<file path="config.mk">
export PLATFORM = ihp-sg13g2
export DESIGN_NAME = cache_port_arbiter
export DESIGN_NICKNAME = d
export VERILOG_FILES = /design/src/rtl/cache_pkg.sv /design/src/rtl/cache_port_arbiter_rr_pick2.sv /design/src/rtl/cache_port_arbiter.sv
export SDC_FILE = /design/constraint.sdc
export NUM_CORES = 1
export LEC_CHECK = 0
export BUFFER_PORTS_ARGS = -buffer_cell sg13g2_buf_4
export CAP_MARGIN = 20
export CORE_MARGIN = 35
export CORE_UTILIZATION = 45
export DETAILED_ROUTE_END_ITERATION = 8
export PLACE_DENSITY = 0.84
export SYNTH_ARGS = -nofsm -noshare
export SYNTH_HDL_FRONTEND = slang
export SYNTH_HIERARCHICAL = 1
export SYNTH_SLANG_ARGS = --single-unit
</file>
<file path="constraint.sdc">
create_clock -name clk -period 1.33 [get_ports clk]
set_input_delay 0.1995 -clock clk [delete_from_list [all_inputs] [get_ports clk]]
set_output_delay 0.1995 -clock clk [all_outputs]
set_load 0.05 [all_outputs]
</file>
<file path="src/rtl/cache_pkg.sv">
// rtl/cache_pkg.sv - shared types and constants for the cache and its port arbiter
package cache_pkg;

  localparam int ADDR_W_DEF = 32;
  localparam int DATA_W_DEF = 32;

  typedef enum logic [1:0] {
    IDLE  = 2'd0,
    ISSUE = 2'd1,
    WAIT  = 2'd2,
    RESP  = 2'd3
  } arb_state_t;

  localparam logic REQ_IF = 1'b0;
  localparam logic REQ_LS = 1'b1;

  function automatic logic [1:0] id_onehot(input logic id);
    return (id == REQ_LS) ? 2'b10 : 2'b01;
  endfunction

endpackage

</file>
<file path="src/rtl/cache_port_arbiter_rr_pick2.sv">
// rtl/cache_port_arbiter_rr_pick2.sv - two-way round-robin pick, purely combinational
module rr_pick2 (
  input  logic [1:0] req,
  input  logic       last,
  output logic [1:0] pick,
  output logic       any
);

  always_comb begin
    pick = req;
    any  = |req;
    // On a tie the requester that did not win last time goes first.
    if (req == 2'b11) pick = last ? 2'b01 : 2'b10;
  end

endmodule

</file>
<file path="src/rtl/cache_port_arbiter.sv">
// rtl/cache_port_arbiter.sv - round-robin sequencer sharing the cache port between fetch and load/store
module cache_port_arbiter
  import cache_pkg::*;
#(
  parameter int ADDR_W = ADDR_W_DEF,
  parameter int DATA_W = DATA_W_DEF,
  parameter int CNT_W  = 16
) (
  input  logic              clk,
  input  logic              rst,
  input  logic [1:0]        req_i,
  input  logic [1:0]        we_i,
  input  logic [ADDR_W-1:0] addr0_i,
  input  logic [ADDR_W-1:0] addr1_i,
  input  logic [DATA_W-1:0] wdata0_i,
  input  logic [DATA_W-1:0] wdata1_i,
  output logic [1:0]        gnt_o,
  output logic [1:0]        done_o,
  output logic [DATA_W-1:0] rdata_o,
  output logic              hit_o,
  output logic [ADDR_W-1:0] cache_addr_o,
  output logic [DATA_W-1:0] cache_wdata_o,
  output logic              cache_rd_o,
  output logic              cache_wr_o,
  input  logic [DATA_W-1:0] cache_rdata_i,
  input  logic              cache_hit_i,
  output logic [CNT_W-1:0]  hit_cnt0_o,
  output logic [CNT_W-1:0]  miss_cnt0_o,
  output logic [CNT_W-1:0]  hit_cnt1_o,
  output logic [CNT_W-1:0]  miss_cnt1_o
);

  arb_state_t state;
  logic       id_q;
  logic       last_q;
  logic [1:0] pick;
  logic       any_req;
  logic       pick_id;
  logic       pick_we;

  rr_pick2 u_pick (
    .req  (req_i),
    .last (last_q),
    .pick (pick),
    .any  (any_req)
  );

  assign pick_id = (pick == 2'b10);
  assign pick_we = pick_id ? we_i[1] : we_i[0];

  function automatic logic [CNT_W-1:0] sat_inc(input logic [CNT_W-1:0] v);
    return (v == '1) ? v : v + CNT_W'(1);
  endfunction

  always_ff @(posedge clk) begin
    if (rst) begin
      state         <= IDLE;
      id_q          <= 1'b0;
      last_q        <= 1'b1;
      gnt_o         <= 2'b00;
      done_o        <= 2'b00;
      rdata_o       <= '0;
      hit_o         <= 1'b0;
      cache_addr_o  <= '0;
      cache_wdata_o <= '0;
      cache_rd_o    <= 1'b0;
      cache_wr_o    <= 1'b0;
      hit_cnt0_o    <= '0;
      miss_cnt0_o   <= '0;
      hit_cnt1_o    <= '0;
      miss_cnt1_o   <= '0;
    end else begin
      gnt_o      <= 2'b00;
      done_o     <= 2'b00;
      cache_rd_o <= 1'b0;
      cache_wr_o <= 1'b0;
      case (state)
        IDLE: begin
          if (any_req) begin
            // Fields are latched here so the requester may move on after its grant.
            id_q          <= pick_id;
            last_q        <= pick_id;
            cache_addr_o  <= pick_id ? addr1_i : addr0_i;
            cache_wdata_o <= pick_id ? wdata1_i : wdata0_i;
            cache_rd_o    <= ~pick_we;
            cache_wr_o    <= pick_we;
            gnt_o         <= pick;
            state         <= ISSUE;
          end
        end
        ISSUE: state <= WAIT;
        WAIT: begin
          rdata_o <= cache_rdata_i;
          hit_o   <= cache_hit_i;
          done_o  <= id_onehot(id_q);
          if (cache_hit_i) begin
            if (id_q == REQ_LS) hit_cnt1_o <= sat_inc(hit_cnt1_o);
            else                hit_cnt0_o <= sat_inc(hit_cnt0_o);
          end else begin
            if (id_q == REQ_LS) miss_cnt1_o <= sat_inc(miss_cnt1_o);
            else                miss_cnt0_o <= sat_inc(miss_cnt0_o);
          end
          state <= RESP;
        end
        RESP: state <= IDLE;
        default: state <= IDLE;
      endcase
    end
  end

endmodule

</file>
# Word level (Yosys, flattened, before mapping)
# Index checks and enable logic that the tools add are counted.
[classes] n_eq_ne=10 muxes=8 n_bitwise=10 add_sub_neg=4 reduce_logical=9
[op_table] cell="$add 16x1->16 const B" n=4
[op_table] cell="$eq 16x16->1 const B" n=4
[op_table] cell="$mux 32" n=2
[op_table] cell="$reduce_and 4->1" n=4
[op_table] cell="$not 1->1" n=10
[op_table] cell="$eq 2x2->1 const B" n=4
[op_table] cell="$mux 2" n=4
[op_table] cell="$pmux 2 s4" n=1
[op_table] cell="$reduce_or 2->1" n=2
[op_table] cell="$reduce_or 3->1" n=1
[op_table] cell="$eq 2x1->1 const B" n=1
[op_table] cell="$logic_not 2->1" n=1
[op_table] cell="$ne 2x2->1 const B" n=1
[op_table] cell="$reduce_and 2->1" n=1
[op_table] cell="$mux 1" n=1
[totals] out_inout_bits=167 ff_bits=171 word_cells=56

# Logic depth before layout (Yosys ltp)
# Gate-level depths: netlist of the first run.
[depth] depth_word=5 depth_mapped=9

# Hierarchy
# The synthesis of the first run kept the hierarchy.
[modules_own_cells] mod="cache_port_arbiter" cells_per_inst=896 area_each_um2=15402.4 instances=1 seq_area_each_um2=8377.1
[modules_own_cells] mod="rr_pick2" cells_per_inst=5 area_each_um2=41.7 instances=1 seq_area_each_um2=0.0

# Worst setup path after synthesis of the first run
# No wires, ideal clock.
[synth_path] path_type="reg2reg" from="register miss_cnt0_o[0]" to="register miss_cnt0_o[11]" slack_ps=-155 arrival_time_ps=1363 path_stages_with_launch=8 cell_sequence="dfrbpq_1 -> buf_8 -> and4_1 -> buf_2 -> nand3_1 -> nor4_2 -> and3_1 -> mux2_1"
[synth_between] elab_chain_cells=3
[synth_rtl] item="start, declared" line="cache_port_arbiter.sv:28" source="output logic [CNT_W-1:0] miss_cnt0_o,"
[synth_rtl] item="start signal, assigned" line="cache_port_arbiter.sv:101" source="else miss_cnt0_o <= sat_inc(miss_cnt0_o);"
[synth_rtl] item="branches (longest 3 deep; another with $add 16x1->16)"
# Several ways; the timed one is not identified.
# A chain may end at the register's enable or synchronous reset.

# Worst setup path in the final report of the first run
[layout_path] from="register state[1]" to="register miss_cnt1_o[10]"
[layout_between] elab_chain_cells=2
[layout_rtl] item="start, declared" line="cache_port_arbiter.sv:33" source="arb_state_t state;"
[layout_rtl] item="start signal, assigned" line="cache_port_arbiter.sv:57" source="state <= IDLE;"
[layout_rtl] item="start signal, assigned" line="cache_port_arbiter.sv:88" source="state <= ISSUE;"
[layout_rtl] item="start signal, assigned" line="cache_port_arbiter.sv:91" source="ISSUE: state <= WAIT;"
[layout_rtl] item="$eq 2x2->1" line="cache_port_arbiter.sv:77" source="case (state)"
[layout_rtl] item="$reduce_and 4->1 (no source line)"
[layout_rtl] item="end signal, assigned" line="cache_port_arbiter.sv:100" source="if (id_q == REQ_LS) miss_cnt1_o <= sat_inc(miss_cnt1_o);"
[layout_rtl] item="end, declared" line="cache_port_arbiter.sv:30" source="output logic [CNT_W-1:0] miss_cnt1_o"
# No other way between the ends.

==> summary.md, run 1 <==
| Metric | Value |
|---|---|
| DRT antenna net count | `0` |
| Diodes inserted | `0` |
| Post-Syn Instances | `between 900 and 1000` |
| Maximum achievable frequency | `around 780 MHz` |
| TAP cells | `0` |
| DR WL Metal3 | `about 23 mm` |
| Peak VDD IR | `0.00661 V` |
| Flop2flop setup slack | `0.05 ns` |
| Min Hold Slack | `approximately 0.01 ns` |
| Initial antenna violation count | `0` |
| Worst hold path class | `input port to flip-flop` |
| Die ar. | `65200 sq um` |
| Leak | `roughly 0.80 uW` |
| Final worst setup slack | `0.0536 ns` |
| Power Dens Cells | `a little over 600 nW/um^2` |
| CP Buf/Inv Count | `2` |
| Gr usage total | `9.22%` |
| Max-cap viol count | `0` |
| CTS tree | `done` |
| DPL Wire Length | `39.4 mm` |
| Top cells by area, synth | `dfrbpq_1, mux2_1, nor2_1` |
| Die X | `255 um` |
| Final Wtd Congestion | `0.634` |
| Crit path cell chain | `nand3b_1 -> buf_1 -> buf_2 -> or4_1 -> or4_1 -> xor2_1 -> nor2_1` |
| Worst Tran Pin Value | `approximately 0.25 ns` |
| Starting Density | `between 40% and 50%` |
| Post-synthesis sequential area ratio | `roughly 54%` |
| Largest area contributor in the netlist | `dfrbpq_1` |
| Hold Vio Cnt, Final | `0` |
| DR vias | `approximately 8300` |
| Max-fanout violation count | `1` |
| TritonRoute pass-1 iters | `4` |
| Cts bufs inserted | `49` |
| Synth unique cells | `34` |
| Die span in y | `about 260 um` |
| Core footprint | `33500 sq um` |
| Flop pwr share | `50.3%` |
| # DRC | `0` |
| Syn_area_per_cell | `17.1 sq um` |
| Largest net degree at the start of global routing | `17` |
| Top cell type's share of synthesized area | `between 50 and 60%` |
| Total power | `14800 uW` |
| WL Metal2 | `~24 mm` |
| Yosys warns | `4` |
| Post-synth design cell area | `between 15000 and 20000 sq um` |
| Metal4 wire length | `between 1 and 1.5 mm` |
| NetSw | `around 3000 uW` |
| Fillcell total | `roughly 1500` |
| Vias/cell | `5.39` |
| Switching Share | `approximately a fifth` |
| CP Launch Type | `flip-flop` |
| Crit. End Element | `flip-flop` |
| Failing checks | `max-fanout violations` |
| Clock power share | `35.7%` |
| Reg2Reg Depth | `7` |
| Vias in the first global route | `between 8000 and 9000` |
| Cell Int Power | `approximately 12000 uW` |
| Most frequent cell after synthesis | `nor2_1` |
| Critical path type | `flip-flop to flip-flop` |
| Worst path arrival time | `about 1.5 ns` |
| Max Buffers Root-to-Sink | `3` |
| First DRT Iteration DRCs | `501` |
| Final setup TNS | `0 ns` |
| CP Depth | `7` |
| Slowest cell on crit path | `or4_1` |
| Slew Limit Fails | `0` |
| Worst r2r src | `state[1]` |
| First-pass GRT wire length | `between 60 and 70 mm` |
| WL/cell | `a little over 30 um` |
| Combinational share of power | `between 10% and 20%` |
| Cell family with the largest share of critical-path delay | `simple AND/OR/NAND/NOR gates` |
| Post-synth top cells | `nor2_1, dfrbpq_1, nor3_1` |
| Commonest register cell after synthesis | `dfrbpq_1` |
| Crit path top cell by count | `or4_1` |
| # port buffers | `around 330` |
| Overflow after GRT | `0` |
| CP startpoint | `state[1]` |
| Clk slew on worst S/H paths | `roughly 0.030 ns` |
| Layout cell share with drive strength beyond 1 | `about 29%` |
| Outcome | `complete, but fails checks` |
| Hold depth | `3` |
| CP peak stage delay | `0.25 ns` |
| Routed WL | `about 48 mm` |
| # rows | `48` |
| Setup crit end | `miss_cnt1_o[10]` |
| Layout Skew | `between 0.007 and 0.008 ns` |
| Worst slew margin | `between 80% and 90%` |
| RR Endpoint | `miss_cnt1_o[10]` |
| Endpoints failing setup | `0` |
| I/O pins | `approximately 330` |
| CTS root buf | `buf_8` |
| Tcrit/Tclk final | `96.0%` |
| Clk Latency, worst-skew pair | `around 0.37 ns` |
| H-tree levels | `5` |
| Critical path required time | `between 1.5 and 2 ns` |
| Post-placement setup slack | `-0.0165 ns` |
| Area growth syn-to-layout | `56.1%` |
| Fin crit period | `approximately 1.3 ns` |
| CTS Sinks | `171` |
| Crit Path Max Fanout | `6` |
| Final #Nets | `approximately 1700` |
| Yosys reg bits | `between 150 and 200` |
==> routing by layer <==
layer,up-vias,share of wire (%),global-route usage [%]
Metal1,4304,-,-
Metal2,3835,50,21.3
Metal3,190,47,15.9
Metal4,0,2.7,0.268
Metal5,-,0,0
==> logic make-up (layout without fill, tap and decap cells) <==
logic type	Yosys count	in the layout	share of synthesized area, %
compound gates	82	82	5.02
xor+xnor	16	16	1.50
buf+inv	85	560	4.10
flops	171	171	54.2
mux	77	77	9.05
other cells	1	171	0.0470
simple gates	469	469	26.0
==> power groups by stage <==
stage / Combinational, uW / Clock (uW) / Sequential (uW)
final: 2060 / 5290 / 7450
after global routing: 2200 / 5590 / 7470
after CTS: 2010 / 5340 / 7440
after detailed placement: 1960 / 0 / 7500
after global placement: 1930 / 0 / 7490
after floorplan: 604 / 0 / 7930
==> how the worst min path moves through the flow <==
stage | from | end | slack (ns)
5_1_grt | cache_rdata_i[21] | rdata_o[21] | 0.001
3_5_place_dp | rdata_o[12] | rdata_o[12] | 0.29
4_1_cts | cache_rdata_i[31] | rdata_o[31] | 0.001
6_report | cache_rdata_i[15] | rdata_o[15] | 0.01
3_3_place_gp | rdata_o[26] | rdata_o[26] | 0.29
2_1_floorplan | id_q | done_o[0] | 0.28
==> stage by stage <==
step                cell area (sq um)  std cells  utilization [%]
global route                    24100       1546             71.9
finish                          24100       1546             71.9
global placement                21900       1447             65.4
CTS                             23700       1523             70.8
detailed placement              21900       1448             65.4
floorplan                       16700       1071                -
==> area by class of cell <==
class / instances / area (sq um) / area share, %
tie cells: 171 / 1240 / 5.15
multi-input cells: 644 / 6460 / 26.8
inverters: 19 / 103 / 0.429
repair buffers: 481 / 6340 / 26.3
clock buffers: 49 / 1500 / 6.24
flip-flops and latches: 171 / 8400 / 34.8
clock inverters: 11 / 59.9 / 0.248
==> placed cells by master (no fill, tap or decap), drive strengths merged, types with 9 or more instances in the layout <==
cell type    netlist  final
nand2             84     84
dlygate4sd3        0     29
buf               66    501
nor2b             15     15
o21ai             10     10
dfrbpq           171    171
inv               19     30
nor4              10     10
nor3             100    100
nand4              9      9
nor2             179    179
mux2              77     77
and3              12     12
a21oi             67     67
nand3             23     23
xnor2             15     15
and4              11     11
tiehi              1    171
==> worst min-delay path, stage by stage <==
cell and delay, ns:
buf_4 0.06, nand2_1 0.03, a21oi_1 0.05
==> flip-flops by register name, indices dropped and copies added (netlist names) <==
| register | cells |
|---|---|
| cache_addr_o | 32 |
| cache_rd_o | 1 |
| cache_wdata_o | 32 |
| cache_wr_o | 1 |
| done_o | 2 |
| gnt_o | 2 |
| hit_cnt0_o | 16 |
| hit_cnt1_o | 16 |
| hit_o | 1 |
| id_q | 1 |
| last_q | 1 |
| miss_cnt0_o | 16 |
| miss_cnt1_o | 16 |
| rdata_o | 32 |
| state | 2 |
==> timing repair <==
item | 4_1_cts | 5_1_grt
resized for setup | 6 | 12
setup buffers | 1 | 8
hold buffers | 14 | 15
pin swaps | 2 | 10
setup endpoints to repair | 5 | 61
hold endpoints to repair | 14 | 15
Power figures use the tool's default switching activity.
==> inputs of run 2 (changes only) <==
--- a/config.mk
+++ b/config.mk
@@ -7,6 +7,7 @@
 export LEC_CHECK = 0
 export BUFFER_PORTS_ARGS = -buffer_cell sg13g2_buf_4
 export CAP_MARGIN = 20
+export CORE_ASPECT_RATIO = 1.1
 export CORE_MARGIN = 35
 export CORE_UTILIZATION = 45
 export DETAILED_ROUTE_END_ITERATION = 8
==> summary.md, run 2 (synthesis results as in run 1) <==
| Metric | Value |
|---|---|
| Placed instance area | `approximately 22000 sq um` |
| I/O pins | `334` |
| DRT antenna net count | `0` |
| CP peak stage delay | `0.18 ns` |
| CP Launch Type | `flip-flop` |
| Die ar. | `65200 sq um` |
| Overflow after GRT | `0` |
| Most frequent cells in the layout | `buf_4, nor2_1, tiehi` |
| Critical path type | `flip-flop to flip-flop` |
| Failing checks | `max-fanout violations` |
| Maximum achievable frequency | `775 MHz` |
| Crit Path Max Fanout | `8` |
| Largest net degree at the start of global routing | `17` |
| Leak | `0.792 uW` |
| Worst slew margin | `around nine tenths` |
| Final core utilization | `72.3%` |
| Cts bufs inserted | `49` |
| Most common cell after layout, fill and taps aside | `buf_4` |
| Max Buffers Root-to-Sink | `3` |
| WL/cell | `between 30 and 40 um` |
| Worst path arrival time | `1.50 ns` |
| Vias/cell | `~5.4` |
| # port buffers | `~330` |
| Endpoints failing setup | `0` |
| Layout Skew | `0.00982 ns` |
| Crit. End Element | `flip-flop` |
| TritonRoute pass-1 iters | `6` |
| Max-cap viol count | `0` |
| CP Buf/Inv Count | `4` |
| # DRC | `0` |
| Die span in y | `approximately 260 um` |
| Vias in the first global route | `8500` |
| Hold depth | `3` |
| Flop2flop setup slack | `0.04 ns` |
| Starting Density | `between 40 and 50%` |
| Max-fanout violation count | `1` |
| TAP cells | `0` |
| Hold Vio Cnt, Final | `0` |
| Fin crit period | `~1.3 ns` |
| Layout cell share with drive strength beyond 1 | `about 29%` |
| CTS Sinks | `between 150 and 200` |
| Worst hold path class | `input port to flip-flop` |
| Final instance area | `about 24000 sq um` |
| Core footprint | `33300 sq um` |
| Worst r2r src | `state[1]` |
| Routed WL | `between 40 and 50 mm` |
| # rows | `50` |
| Clk slew on worst S/H paths | `around 0.030 ns` |
| RR Endpoint | `rdata_o[14]` |
| Area growth syn-to-layout | `55.9%` |
| Critical path required time | `~1.5 ns` |
| Gr usage total | `9.43%` |
| Final Wtd Congestion | `roughly 0.66` |
| First-pass GRT wire length | `68.4 mm` |
| Diodes inserted | `0` |
| Final worst setup slack | `0.0393 ns` |
| Hold Path End | `rdata_o[13]` |
| Worst Tran Pin Value | `0.249 ns` |
| Clk Latency, worst-skew pair | `0.38 ns` |
| CTS tree | `done` |
| Final setup TNS | `0 ns` |
| Crit path cell chain | `buf_2 -> nor2b_2 -> buf_2 -> buf_2 -> buf_1 -> nand2_1 -> a21oi_1` |
| Peak VDD IR | `0.00829 V` |
| Crit path top cell by count | `buf_2` |
| Post-placement setup slack | `-0.00947 ns` |
| Hold_sp | `cache_rdata_i[13]` |
| Cell family with the largest share of critical-path delay | `buffers and inverters` |
| Reg2Reg Depth | `7` |
| Outcome | `complete, but fails checks` |
| First DRT Iteration DRCs | `595` |
| DR vias | `~8300` |
| CTS root buf | `buf_8` |
| Tcrit/Tclk final | `just under 100%` |
| H-tree levels | `5` |
| Final #Nets | `about 1700` |
| RSZ-0062 raised after global routing | `yes` |
| Slowest cell on crit path | `dfrbpq_1` |
| Fillcell total | `around 1400` |
| Slew Limit Fails | `0` |
| Largest regs | `cache_addr_o: 32 flops, cache_wdata_o: 32 flops, rdata_o: 32 flops` |
| Initial antenna violation count | `0` |
| Die X | `247 um` |
| DPL Wire Length | `roughly 40 mm` |
| Power Dens Cells | `slightly above 600 nW/um^2` |
## run 2: cell count changes in the layout (fill, tap and decap cells not counted), sizes merged
| cell | delta |
|---|---|
| buf | -9 |
| dlygate4sd3 | +1 |
## run 2: through the flow
step           total power [uW]  hold slack (ns)  std cells
2_1_floorplan              8530            0.280       1071
3_3_place_gp               9450            0.289       1447
3_5_place_dp               9480            0.294       1447
4_1_cts                   14900          0.00274       1535
5_1_grt                   15300          0.00481       1538
6_report                  14900           0.0261       1538
## run 2: where the power goes
| part | internal, uW | total, uW | switching, uW |
|---|---|---|---|
| Combinational | 906 | 2100 | 1190 |
| Sequential | 7330 | 7440 | 112 |
| Clock | 3590 | 5320 | 1720 |
| Total | 11800 | 14900 | 3020 |
## run 2: area by class of cell
class / instances / area [sq um] / share of cell area, %
Sequential cell: 171 / 8400 / 34.9
Tie cell: 171 / 1240 / 5.15
Clock buffer: 49 / 1500 / 6.25
Clock inverter: 11 / 59.9 / 0.249
Timing Repair Buffer: 473 / 6300 / 26.2
Inverter: 19 / 103 / 0.429
Multi-Input combinational cell: 644 / 6470 / 26.9
## run 2: metal layers
metal,track usage [%],vias up,wire length (um)
Metal1,-,4291,-
Metal2,22.5,3826,24500
Metal3,15.8,193,22400
Metal4,0.145,0,1370
Metal5,0,-,0
## run 2: timing repair
action,4_1_cts,5_1_grt
setup endpoints to repair,9,37
pin swaps,1,4
hold buffers,28,2
hold endpoints to repair,28,2
resized for setup,3,16
setup buffers,0,1
## run 2: worst max-delay path by stage
stage,slack [ns],depth (start not counted),start,to
after CTS,0.001,8,state[1],hit_cnt0_o[10]
after floorplan,-0.007,7,miss_cnt0_o[0],miss_cnt0_o[11]
after global routing,-0.06,7,state[1],rdata_o[14]
final,0.04,7,state[1],rdata_o[14]
after detailed placement,-0.009,9,req_i[1],cache_addr_o[3]
after global placement,0.04,9,req_i[1],cache_wdata_o[26]
## run 2: worst min-delay path: stages
cell and delay (ns):
buf_4 0.06, nand2_1 0.04, a21oi_1 0.06
==> inputs of run 3 (changes only) <==
--- a/config.mk
+++ b/config.mk
@@ -11,8 +11,7 @@
 export CORE_MARGIN = 35
 export CORE_UTILIZATION = 45
 export DETAILED_ROUTE_END_ITERATION = 8
-export PLACE_DENSITY = 0.84
+export PLACE_DENSITY = 0.83
 export SYNTH_ARGS = -nofsm -noshare
 export SYNTH_HDL_FRONTEND = slang
-export SYNTH_HIERARCHICAL = 1
 export SYNTH_SLANG_ARGS = --single-unit
==> summary.md, run 3 <==
| Metric | Value |
|---|---|
| Outcome | `complete, but fails checks` |
| Failing checks | `max-fanout violations` |
| Slowest cell on crit path | `or4_2` |
| CP peak stage delay | `between 0.3 and 0.4 ns` |
| GR Metal2 Demand/Resource | `between 20% and 30%` |
| Post-Syn Instances | `1106` |
| Endpoints failing setup | `0` |
| Largest area contributor in the netlist | `dfrbpq_1` |
| Cell family with the largest share of critical-path delay | `simple AND/OR/NAND/NOR gates` |
| Worst hold path class | `input port to flip-flop` |
| TritonRoute pass-1 iters | `5` |
| Worst path arrival time | `around 1.6 ns` |
| Worst slew margin | `87.6%` |
| CTS tree | `done` |
| DRT antenna net count | `0` |
| Tcrit/Tclk final | `99.5%` |
| Vias in the first global route | `between 10000 and 15000` |
| Max-cap viol count | `0` |
| Die span in y | `273 um` |
| Post-synthesis sequential area ratio | `roughly half` |
| Global Route Metal4 Usage | `less than 1%` |
| RSZ-0062 raised after global routing | `yes` |
| Yosys reg bits | `about 170` |
| Power Dens Cells | `585 nW/um^2` |
| Overflow after GRT | `0` |
| Final Wtd Congestion | `0.621` |
| CP Buf/Inv Count | `0` |
| Area growth syn-to-layout | `50.8%` |
| Synth unique cells | `31` |
| Critical path type | `flip-flop to flip-flop` |
| Maximum achievable frequency | `between 700 and 800 MHz` |
| WL/cell | `between 20 and 30 um` |
| Final core utilization | `69.0%` |
| # rows | `between 50 and 60` |
| First DRT Iteration DRCs | `~830` |
| I/O pins | `roughly 330` |
| Post-synth design cell area | `16900 sq um` |
| Commonest register cell after synthesis | `dfrbpq_1` |
| Hold Vio Cnt, Final | `0` |
| DP Cell Count | `~1700` |
| TAP cells | `0` |
| DR vias | `~10000` |
| CP Launch Type | `flip-flop` |
| Clk Latency, worst-skew pair | `approximately 0.37 ns` |
| Vias/cell | `between 5 and 6` |
| # DRC | `0` |
| First-pass GRT wire length | `76.3 mm` |
| Diodes inserted | `0` |
| Most frequent cell after synthesis | `dfrbpq_1` |
| Layout cell share with drive strength beyond 1 | `roughly a quarter` |
| Crit Path Max Fanout | `7` |
| Most Crowded Layer GR | `Metal2` |
| Crit. End Element | `flip-flop` |
| Layout Skew | `0.00987 ns` |
| Metal4 wire length | `2.47 mm` |
| Largest regs | `cache_addr_o: 32 flops, cache_wdata_o: 32 flops, rdata_o: 32 flops` |
| Leak | `0.934 uW` |
| Post-synth top cells | `dfrbpq_1, nor3_1, a21oi_1` |
| Critical path required time | `1.58 ns` |
| Total power | `14900 uW` |
| Max-fanout violation count | `1` |
| Max Buffers Root-to-Sink | `3` |
| Fillcell total | `between 1500 and 2000` |
| Final setup TNS | `0 ns` |
| Syn_area_per_cell | `between 15 and 20 sq um` |
| Largest net degree at the start of global routing | `17` |
| Core footprint | `37000 sq um` |
| Crit path cell chain | `nand4_1 -> or4_2 -> nor4_2 -> mux2_1` |
| # port buffers | `between 300 and 400` |
| Worst Tran Pin Value | `between 0.3 and 0.4 ns` |
| Clk slew on worst S/H paths | `~0.03 ns` |
| Die ar. | `69700 sq um` |
| Cts bufs inserted | `49` |
| Yosys warns | `1` |
| CTS root buf | `buf_8` |
| Gr usage total | `9.72%` |
| Die X | `around 250 um` |
| Fin cells | `roughly 1800` |
| Routed WL | `around 53 mm` |
| Top cells by area, synth | `dfrbpq_1, nor3_1, a21oi_1` |
| Fin crit period | `roughly 1.3 ns` |
| DR WL Metal3 | `24.5 mm` |
| Peak VDD IR | `about 0.012 V` |
| Top cell type's share of synthesized area | `between 40% and 50%` |
| Final #Nets | `~1900` |
| H-tree levels | `5` |
| Slew Limit Fails | `0` |
| WL Metal2 | `25.7 mm` |
| Initial antenna violation count | `0` |
| Most common cell after layout, fill and taps aside | `buf_4` |
| DPL Wire Length | `about 42 mm` |
| CTS Sinks | `roughly 170` |
| Starting Density | `between 40% and 50%` |
| Most frequent cells in the layout | `buf_4, tiehi, nor3_1` |
| GRT Metal3 Usage | `15.8%` |
run 3: cell types whose count changed after synthesis, moves of 9 or more:
cell	previous run	this run
a21oi_1	65	142
and3_1	12	74
buf_1	57	66
buf_2	6	24
inv_1	19	92
mux2_1	77	19
nand4_1	9	22
nor2_1	179	100
nor2b_1	14	25
nor3_1	97	169
o21ai_1	10	22
xnor2_1	15	0
run 3: final timing paths:
path                                        from        endpoint  slack (ns)  cells after the start
worst min-delay path            cache_rdata_i[6]      rdata_o[6]        0.04                      3
worst max-delay path               hit_cnt0_o[0]  hit_cnt0_o[12]       0.007                      4
worst min register to register       rdata_o[11]     rdata_o[11]        0.30                      2
worst max register to register     hit_cnt0_o[0]  hit_cnt0_o[12]       0.007                      4
run 3: worst register-to-register path: stages, from the launching register on:
cell      delay (ns)
dfrbpq_2        0.21
nand4_1         0.15
or4_2           0.34
nor4_2          0.25
mux2_1          0.24
run 3: layer usage:
metal   vias up  share of wire [%]
Metal5        -              0.085
Metal4        2                4.7
Metal3      368                 46
Metal2     4563                 49
Metal1     5045                  -
run 3: logic make-up (layout without fill, tap and decap cells):
logic type / count (synthesis) / count (layout) / synth area share [%]
and+or+nand+nor: 547 / 547 / 30.4
buffers and inverters: 193 / 677 / 8.34
AOI/OAI and AO/OA: 175 / 175 / 9.70
DFF: 171 / 171 / 49.5
muxes: 19 / 19 / 2.04
other: 1 / 171 / 0.0429
run 3: area by class of cell:
class                      count  area, sq um  share of cell area, %
clock buffer                  49         1500                   5.89
clock inverter                11         59.9                  0.235
inverter                      92          501                   1.96
multi-input combinational    741         7140                   28.0
sequential                   171         8380                   32.8
tie                          171         1240                   4.86
timing repair buffer         525         6700                   26.2
run 3: through the flow:
stage               setup slack (ns)  area, sq um  hold WS, ns
floorplan                    0.00674        18200        0.290
global placement               0.122        23300        0.287
detailed placement            0.0600        23400        0.293
CTS                           0.0464        25400      0.00448
global route                 -0.0503        25500      0.00695
finish                       0.00731        25500       0.0362
run 3: repair_timing:
action / CTS / global route
endpoints found under the hold margin: 32 / 0
hold buffers: 32 / 0
setup buffers: 0 / 10
endpoints found under the setup margin: 0 / 11
resized for setup: 0 / 7
run 3: where the power goes:
group	total, uW	switching (uW)	internal, uW
Combinational	2180	1270	914
Clock	5290	1700	3590
Sequential	7450	116	7340
Total	14900	3090	11800
